### config.mk
export PLATFORM = asap7
export DESIGN_NAME = program_sequencer_flat
export DESIGN_NICKNAME = d
export VERILOG_FILES = /design/src/rtl/program_sequencer_if.sv /design/src/rtl/program_sequencer.sv /design/src/flat_wrapper.sv
export SDC_FILE = /design/constraint.sdc
export NUM_CORES = 1
export LEC_CHECK = 0
export BUFFER_PORTS_ARGS = -buffer_cell BUFx3_ASAP7_75t_R
export CORE_MARGIN = 1
export CORE_UTILIZATION = 35
export CORNER = WC
export DETAILED_ROUTE_END_ITERATION = 16
export RECOVER_POWER = 50
export SETUP_SLACK_MARGIN = 30.0
export SYNTH_ARGS = -nofsm -noshare
export SYNTH_HDL_FRONTEND = slang
export SYNTH_SLANG_ARGS = --single-unit
### constraint.sdc
# times in ps, capacitances in fF
create_clock -name CLKb -period 500 [get_ports CLKb]
set_input_delay 50 -clock CLKb [delete_from_list [all_inputs] [get_ports CLKb]]
set_output_delay 50 -clock CLKb [all_outputs]
set_load 1 [all_outputs]
### src/rtl/program_sequencer_if.sv
// program_sequencer_if: bundles the load/run/step controls, the datapath
// handshake and the status outputs of program_sequencer.
// master = stimulus / host side, slave = the sequencer itself.
interface program_sequencer_if #(
  parameter int DEPTH = 8
);
  localparam int PW = $clog2(DEPTH);
  localparam int CW = PW + 1;

  logic          LOAD;
  logic [9:0]    IN_DATA;
  logic          RUN;
  logic          MODE_STEP;
  logic          ADV;
  logic          DP_DONE;
  logic [9:0]    INSTR_OUT;
  logic          ISSUE;
  logic [PW-1:0] PC;
  logic [CW-1:0] COUNT;
  logic          BUSY;
  logic          FULL;
  logic          HALT;
  logic          ERR;

  modport master (
    output LOAD, IN_DATA, RUN, MODE_STEP, ADV, DP_DONE,
    input  INSTR_OUT, ISSUE, PC, COUNT, BUSY, FULL, HALT, ERR
  );

  modport slave (
    input  LOAD, IN_DATA, RUN, MODE_STEP, ADV, DP_DONE,
    output INSTR_OUT, ISSUE, PC, COUNT, BUSY, FULL, HALT, ERR
  );
endinterface

### src/rtl/program_sequencer.sv
// program_sequencer: small instruction buffer plus an issue FSM that hands
// one 10-bit word at a time to a datapath and waits for DP_DONE.
// Optional feature macro: SEQ_WATCHDOG_EN -- when defined, a 4-bit counter
// aborts to DONE with ERR set after 16 WAIT cycles without DP_DONE.
// Reset (CLR) is synchronous, active-high; the buffer itself is never reset.
module program_sequencer #(
  parameter int DEPTH = 8
) (
  input  logic                 CLKb,
  input  logic                 CLR,
  program_sequencer_if.slave   bus
);
  localparam int PW = $clog2(DEPTH);
  localparam int CW = PW + 1;

  typedef enum logic [2:0] {
    S_IDLE  = 3'd0,
    S_ISSUE = 3'd1,
    S_WAIT  = 3'd2,
    S_PAUSE = 3'd3,
    S_DONE  = 3'd4
  } state_t;

  state_t        state_q, state_d;
  logic [PW-1:0] pc_q, pc_d;
  logic [CW-1:0] count_q, count_d;
  logic          err_q, err_d;
  logic          issue_q, issue_d;
  logic          busy_q, busy_d;
  logic          halt_q, halt_d;
`ifdef SEQ_WATCHDOG_EN
  logic [3:0]    wd_q, wd_d;
`endif

  logic [9:0]    mem_q [DEPTH];
  logic          wr_en_s;
  logic [PW-1:0] wr_addr_s;
  logic [9:0]    wr_data_s;
  logic          full_s;
  logic          last_s;

  assign full_s = (count_q == CW'(DEPTH));
  // PC points at the final loaded word
  assign last_s = ({1'b0, pc_q} == (count_q - CW'(1)));

  // Next-state, buffer write and registered-output decode
  always_comb begin
    state_d   = state_q;
    pc_d      = pc_q;
    count_d   = count_q;
    err_d     = err_q;
    wr_en_s   = 1'b0;
    wr_addr_s = count_q[PW-1:0];
    wr_data_s = bus.IN_DATA;
`ifdef SEQ_WATCHDOG_EN
    wd_d      = wd_q;
`endif
    case (state_q)
      S_IDLE: begin
        if (bus.RUN) begin
          if (count_q != {CW{1'b0}}) begin
            state_d = S_ISSUE;
            pc_d    = {PW{1'b0}};
            // a LOAD arriving with an accepted RUN is dropped and flagged
            err_d   = bus.LOAD;
          end else begin
            err_d   = 1'b1;
          end
        end else if (bus.LOAD) begin
          if (full_s) begin
            err_d   = 1'b1;
          end else begin
            wr_en_s = 1'b1;
            count_d = count_q + CW'(1);
          end
        end else begin
          state_d = S_IDLE;
        end
      end
      S_ISSUE: begin
        state_d = S_WAIT;
`ifdef SEQ_WATCHDOG_EN
        wd_d    = 4'd0;
`endif
        if (bus.LOAD) begin
          err_d = 1'b1;
        end else begin
          err_d = err_q;
        end
      end
      S_WAIT: begin
        if (bus.LOAD) begin
          err_d = 1'b1;
        end else begin
          err_d = err_q;
        end
        if (bus.DP_DONE) begin
          if (last_s) begin
            state_d = S_DONE;
          end else begin
            pc_d    = pc_q + PW'(1);
            // step mode is decided here, at completion time only
            state_d = bus.MODE_STEP ? S_PAUSE : S_ISSUE;
          end
        end else begin
`ifdef SEQ_WATCHDOG_EN
          if (wd_q == 4'hF) begin
            state_d = S_DONE;
            err_d   = 1'b1;
          end else begin
            wd_d    = wd_q + 4'd1;
          end
`else
          state_d = S_WAIT;
`endif
        end
      end
      S_PAUSE: begin
        if (bus.LOAD) begin
          err_d = 1'b1;
        end else begin
          err_d = err_q;
        end
        if (bus.ADV) begin
          state_d = S_ISSUE;
        end else begin
          state_d = S_PAUSE;
        end
      end
      S_DONE: begin
        if (bus.RUN) begin
          state_d = S_ISSUE;
          pc_d    = {PW{1'b0}};
          err_d   = 1'b0;
        end else if (bus.LOAD) begin
          // start a fresh program: the new word becomes entry 0
          state_d   = S_IDLE;
          count_d   = CW'(1);
          wr_en_s   = 1'b1;
          wr_addr_s = {PW{1'b0}};
        end else begin
          state_d = S_DONE;
        end
      end
      default: begin
        state_d = S_IDLE;
        pc_d    = {PW{1'b0}};
        count_d = {CW{1'b0}};
      end
    endcase

    issue_d = (state_d == S_ISSUE);
    busy_d  = (state_d == S_ISSUE) || (state_d == S_WAIT) || (state_d == S_PAUSE);
    halt_d  = (state_d == S_DONE);
  end

  // FSM, counters and status flags; CLR overrides every input
  always_ff @(posedge CLKb) begin
    if (CLR) begin
      state_q <= S_IDLE;
      pc_q    <= {PW{1'b0}};
      count_q <= {CW{1'b0}};
      err_q   <= 1'b0;
      issue_q <= 1'b0;
      busy_q  <= 1'b0;
      halt_q  <= 1'b0;
`ifdef SEQ_WATCHDOG_EN
      wd_q    <= 4'd0;
`endif
    end else begin
      state_q <= state_d;
      pc_q    <= pc_d;
      count_q <= count_d;
      err_q   <= err_d;
      issue_q <= issue_d;
      busy_q  <= busy_d;
      halt_q  <= halt_d;
`ifdef SEQ_WATCHDOG_EN
      wd_q    <= wd_d;
`endif
    end
  end

  // Instruction buffer write port; contents survive CLR
  always_ff @(posedge CLKb) begin
    if (wr_en_s && !CLR) begin
      mem_q[wr_addr_s] <= wr_data_s;
    end
  end

  assign bus.INSTR_OUT = mem_q[pc_q];
  assign bus.ISSUE     = issue_q;
  assign bus.PC        = pc_q;
  assign bus.COUNT     = count_q;
  assign bus.BUSY      = busy_q;
  assign bus.FULL      = full_s;
  assign bus.HALT      = halt_q;
  assign bus.ERR       = err_q;
endmodule

### src/flat_wrapper.sv
// flat-port wrapper written by rule: the top's interface ports become plain ports
module program_sequencer_flat 
#(
  parameter int DEPTH = 8
)
  (CLKb, CLR, bus_LOAD, bus_IN_DATA, bus_RUN, bus_MODE_STEP, bus_ADV, bus_DP_DONE, bus_INSTR_OUT, bus_ISSUE, bus_PC, bus_COUNT, bus_BUSY, bus_FULL, bus_HALT, bus_ERR);
  program_sequencer_if #(.DEPTH(DEPTH)) bus_i ();
  input  logic CLKb;
  input  logic CLR;
  input wire logic [$bits(bus_i.LOAD)-1:0] bus_LOAD;
  input wire logic [$bits(bus_i.IN_DATA)-1:0] bus_IN_DATA;
  input wire logic [$bits(bus_i.RUN)-1:0] bus_RUN;
  input wire logic [$bits(bus_i.MODE_STEP)-1:0] bus_MODE_STEP;
  input wire logic [$bits(bus_i.ADV)-1:0] bus_ADV;
  input wire logic [$bits(bus_i.DP_DONE)-1:0] bus_DP_DONE;
  output wire logic [$bits(bus_i.INSTR_OUT)-1:0] bus_INSTR_OUT;
  output wire logic [$bits(bus_i.ISSUE)-1:0] bus_ISSUE;
  output wire logic [$bits(bus_i.PC)-1:0] bus_PC;
  output wire logic [$bits(bus_i.COUNT)-1:0] bus_COUNT;
  output wire logic [$bits(bus_i.BUSY)-1:0] bus_BUSY;
  output wire logic [$bits(bus_i.FULL)-1:0] bus_FULL;
  output wire logic [$bits(bus_i.HALT)-1:0] bus_HALT;
  output wire logic [$bits(bus_i.ERR)-1:0] bus_ERR;
  assign bus_i.LOAD = bus_LOAD;
  assign bus_i.IN_DATA = bus_IN_DATA;
  assign bus_i.RUN = bus_RUN;
  assign bus_i.MODE_STEP = bus_MODE_STEP;
  assign bus_i.ADV = bus_ADV;
  assign bus_i.DP_DONE = bus_DP_DONE;
  assign bus_INSTR_OUT = bus_i.INSTR_OUT;
  assign bus_ISSUE = bus_i.ISSUE;
  assign bus_PC = bus_i.PC;
  assign bus_COUNT = bus_i.COUNT;
  assign bus_BUSY = bus_i.BUSY;
  assign bus_FULL = bus_i.FULL;
  assign bus_HALT = bus_i.HALT;
  assign bus_ERR = bus_i.ERR;
  program_sequencer #(.DEPTH(DEPTH)) u_core (.CLKb(CLKb), .CLR(CLR), .bus(bus_i));
endmodule
== Yosys cells after proc, flatten, opt, wreduce, memory -nomap -nowiden ==
Memories as Yosys holds them, arrays and structs flattened. A register that Yosys moved wholly into a read port is not among the register bits.
Cells that the tools add are included.
Operators by class
  add/sub/neg operators: 3
  equality and inequality tests: 23
  muxes and demuxes: 42
  bitwise operators: 2
  reduce and logical (&&, ||, !) cells: 12
Operator list (number)
  $mux W3: 17
  $mux W4: 5
  $ne A2 B2 Y1 const B: 9
  $pmux W3 S5: 1
  $mux W1: 13
  $eq A3 B2 Y1 const B: 4
  $pmux W3 S4: 1
  $pmux W4 S3: 1
  $reduce_and A6 Y1: 2
  $eq A3 B1 Y1 const B: 2
  $eq A3 B3 Y1 const B: 2
  $ne A3 B3 Y1 const B: 2
  $reduce_and A5 Y1: 1
  $add A4 B1 Y4 const B: 1
  $eq A3 B4 Y1: 1
  $eq A4 B4 Y1 const B: 1
  $mux W2: 2
  $ne A2 B1 Y1 const B: 2
  $reduce_bool A4 Y1: 1
  $sub A4 B1 Y4 const B: 1
  $add A3 B1 Y3 const B: 1
  $logic_not A3 Y1: 1
  $pmux W1 S3: 1
  $reduce_bool A3 Y1: 1
  other kinds (7): 9
Storage, ports and cells
  register bits: 14
  bits in writable memories: 80
  output and inout port bits: 22
  word-level logic and storage cells: 90
  memories kept: 1
Memories
  u_core.mem_q: depth 8, bits a word 10, rd ports 1, clocked after Yosys merged registers in 1, wr ports 1, RTL line program_sequencer.sv:35  | logic [9:0] mem_q [DEPTH];

== Depth between registers and ports, before layout ==
  word-level depth: 8
  mapped depth: 8
  gate-level depth less buffers: 6

== Least setup slack after synthesis ==
No wires, ideal clock.
  kind: register to register
  start: reg u_core.count_q[2] (netlist: u_core.bus.COUNT[2])
  end: reg with a tool-made name
  setup time: 29.9 ps
  data arrival time: 392.1 ps
  required time: 470.1 ps
  path slack: 78.0 ps
  stages on the path, launching flop included: 9
  path buffers: 2
  clock period less this slack: 422.0 ps
  cells stage by stage: DFFHQNx1 BUFx6f XNOR2x1 NOR3x1 OA211x2 AO21x1 BUFx3 OR5x1 OAI21x1
RTL lines
  start: declaration: RTL line program_sequencer.sv:26  | logic [CW-1:0] count_q, count_d;
  start signal: assignment: RTL line program_sequencer.sv:162  | count_q <= {CW{1'b0}};
  start signal: assignment: RTL line program_sequencer.sv:173  | count_q <= count_d;

==> impl_metrics.env <==
export IMPL_seq_area_frac_synth_pct=40.4
export IMPL_routabilityCongestion=0.532
export IMPL_postLayoutCellArea_um2=78.2
export IMPL_setup_violations=0
export IMPL_start_util_pct=35.9
export IMPL_yosysWarnings=1
export IMPL_place_area_um2=73.8
export IMPL_grt_pass1_vias=4319
export IMPL_via_per_inst=6.90
export IMPL_drt_iter0_drc=52
export IMPL_pwr_density_cell_nw_per_um2=5520
export IMPL_rsz0062_at_grt="true"
export IMPL_combPwrFrac_pct=23.0
export IMPL_intPower_mw=0.316
export IMPL_cp_slowest_stage_delay_ps=113
export IMPL_crit_family="flip-flops"
export IMPL_path_max_fanout=40
export IMPL_fin_crit_ps=491
export IMPL_cap_violations=0
export IMPL_ant_nets=0
export IMPL_cts_tree="done"
export IMPL_relSlewSlack_pct=52.2
export IMPL_dr_total_vias=4869
export IMPL_outcome="finished, final reports clean"
export IMPL_final_nets=616
export IMPL_critPathCaptureType="primary output"
export IMPL_synth_seq_cells=96
export IMPL_ys_flop_type="DFFHQNx1"
export IMPL_grtUsageTotal_pct=6.50
export IMPL_p_leak_nw=1050
export IMPL_syn_area_um2=69.3
export IMPL_h_tree_depth=3
export IMPL_cts_buffers=9
export IMPL_hp_class="primary input to register"
export IMPL_grt_max_degree=41
export IMPL_fp_dieW_um=16.1
export IMPL_firstDrtPassIters=3
export IMPL_path_class="register to primary output"
export IMPL_post_route_util_pct=40.4
export IMPL_placementRows=51
export IMPL_async_flop_share_pct=0
export IMPL_fin_crit_sh_pct=98.1
export IMPL_final_max_slew_viol_count=0
export IMPL_clock_skew_ps=7.06
export IMPL_worstMarginPinSlew_ps=153
export IMPL_path_cells="BUFx12f > OA211x2 > OR3x1 > OA21x2 > BUFx3"
export IMPL_cts_max_path_buffers=2
export IMPL_syn_inst=553
export IMPL_fmax_mhz=2040
export IMPL_crit_slowest_cell="DFFHQNx2"
export IMPL_die_y_um=16.1
export IMPL_dp_hpwl_um=897
export IMPL_core_area_um2=193
export IMPL_ys_types=27
export IMPL_routed_wl_um=1400
export IMPL_clock_latency_ps=97
export IMPL_drc=0
export IMPL_hold_viol=0
export IMPL_grt_ovfl_total=0
export IMPL_p_switching_mw=0.114
export IMPL_crit_path_start_kind="register"
export IMPL_mostFrequentLayoutCell="NAND2x1"
export IMPL_antenna_cells=0
export IMPL_drive_gt1_share_pct=39.2
export IMPL_pwr_share_seq_pct=53.1
export IMPL_crit_buf_inv=2
export IMPL_cts_root_buffer="BUFx4"
export IMPL_io_buffers=38
export IMPL_clock_sinks=96
export IMPL_wire_per_inst_um=1.99
export IMPL_hold_ws_ps=14.4
export IMPL_synth_nets=570
export IMPL_switching_share_pct=26.4
export IMPL_cp_required_ps=450
export IMPL_io_pins=39
export IMPL_n_fill_cell=938
export IMPL_syn_avg_cell_area_um2=0.125
export IMPL_dieArea_um2=258
export IMPL_arrival_ps=441
export IMPL_area_growth_pct=12.8
export IMPL_power_mw=0.431
export IMPL_grt_pass1_wl_um=2170
export IMPL_cts_clk_slew_worst_paths_ps=42
export IMPL_ir_drop_mv=1.97
export IMPL_p_clk_share_pct=23.9
export IMPL_final_cell_mix="NAND2x1, DFFHQNx1, OA21x2"
[layout make-up]
type,count,area [um^2],share of cell area (%)
Clock buffer,12,1.31,1.68
Clock inverter,4,0.642,0.820
Inverter,54,2.39,3.06
Multi-Input combinational cell,363,35.5,45.4
Sequential cell,96,28.0,35.8
Tap cell,102,2.97,3.80
Timing Repair Buffer,75,7.35,9.40
[metal layers]
metal  share of wire, %  GRT usage, %  wire length [um]  vias to the layer above
M7                    0             0                 0                        -
M6                    0             0                 0                        0
M5                  1.3          1.22                18                        0
M4                  8.1          2.53               114                       18
M3                   47          12.4               654                      226
M2                   44          15.5               614                     2695
M1                    -             -                 -                     1930
[through the flow]
| stage | setup TNS (ps) | setup WS (ps) | instances |
|---|---|---|---|
| finish | 0 | 9.45 | 706 |
| global route | -38.0 | -5.73 | 706 |
| CTS | 0 | 9.58 | 698 |
| detailed placement | 0 | 36.3 | 671 |
| global placement | 0 | 42.1 | 671 |
| floorplan | 0 | 78.0 | 553 |
[power groups by stage]
stage               sequential [mW]  clock (mW)  combinational, mW
global placement              0.236           0             0.0963
finish                        0.229       0.103             0.0993
CTS                           0.229       0.105             0.0991
detailed placement            0.237           0             0.0971
floorplan                     0.235           0             0.0786
global route                  0.231       0.110              0.105
[final timing paths]
check	start	end	slack (ps)	depth (start not counted)
worst max-delay path	register	bus_INSTR_OUT[6]	9	5
worst min-delay path	bus_DP_DONE	u_core.bus.HALT	14	3
worst max register to register	u_core.bus.COUNT[1]	u_core.bus.PC[1]	14	6
worst min register to register	u_core.mem_q[6][6]	u_core.mem_q[6][6]	97	2
[worst reg2reg max path, stage delays in order, from the launching register on]
cell and delay, ps:
DFFHQNx1 128, INVx1 70, NOR3x1 37, OA211x2 53, AO21x1 68, OR5x1 89, OAI21x1 19
[flip-flops by register name, summed over array words and instances, names as in the netlist, named ones only]
| register | cells |
|---|---|
| u_core.bus.ISSUE | 1 |
| u_core.bus.COUNT | 4 |
| u_core.bus.ERR | 1 |
| u_core.bus.PC | 3 |
| u_core.bus.HALT | 1 |
| u_core.state_q | 2 |
| u_core.mem_q | 80 |
| u_core.bus.BUSY | 1 |
[what timing repair did]
item / 4_1_cts / 5_1_grt
pin swaps: 0 / 2
gates cloned: 1 / 3
setup buffers: 0 / 5
hold buffers: 10 / 0
gates resized for setup: 19 / 17
hold endpoints to repair: 80 / 0
endpoints found under the setup margin: 10 / 26
[kinds of logic (layout without fill, tap and decap cells)]
group,after synthesis,after routing,synth area share [%]
AO/OA/AOI/OAI,177,177,26.7
AND/OR/NAND/NOR,183,183,23.7
flip-flops,96,96,40.4
buffers and inverters,94,145,8.48
XOR/XNOR,3,3,0.736
[Yosys cell counts (2+ instances only)]
library cell	number	share of area (%)
AND2x2	3	0.38
AND3x1	11	1.4
AND4x1	2	0.29
AO21x1	33	4.2
AO221x1	3	0.63
AOI21x1	6	1.0
BUFx2	26	2.7
BUFx3	7	0.88
BUFx6f	6	1.3
DFFHQNx1	96	40
INVx1	53	3.3
NAND2x1	103	13
NOR2x1	15	1.9
NOR3x1	2	0.46
OA211x2	34	5.7
OA21x2	85	13
OAI21x1	16	2.7
OR2x2	17	2.1
OR3x1	22	2.8
OR4x1	3	0.44
OR5x1	3	0.50
XNOR2x1	2	0.50
Note: power is estimated with default switching activity, not from simulation.
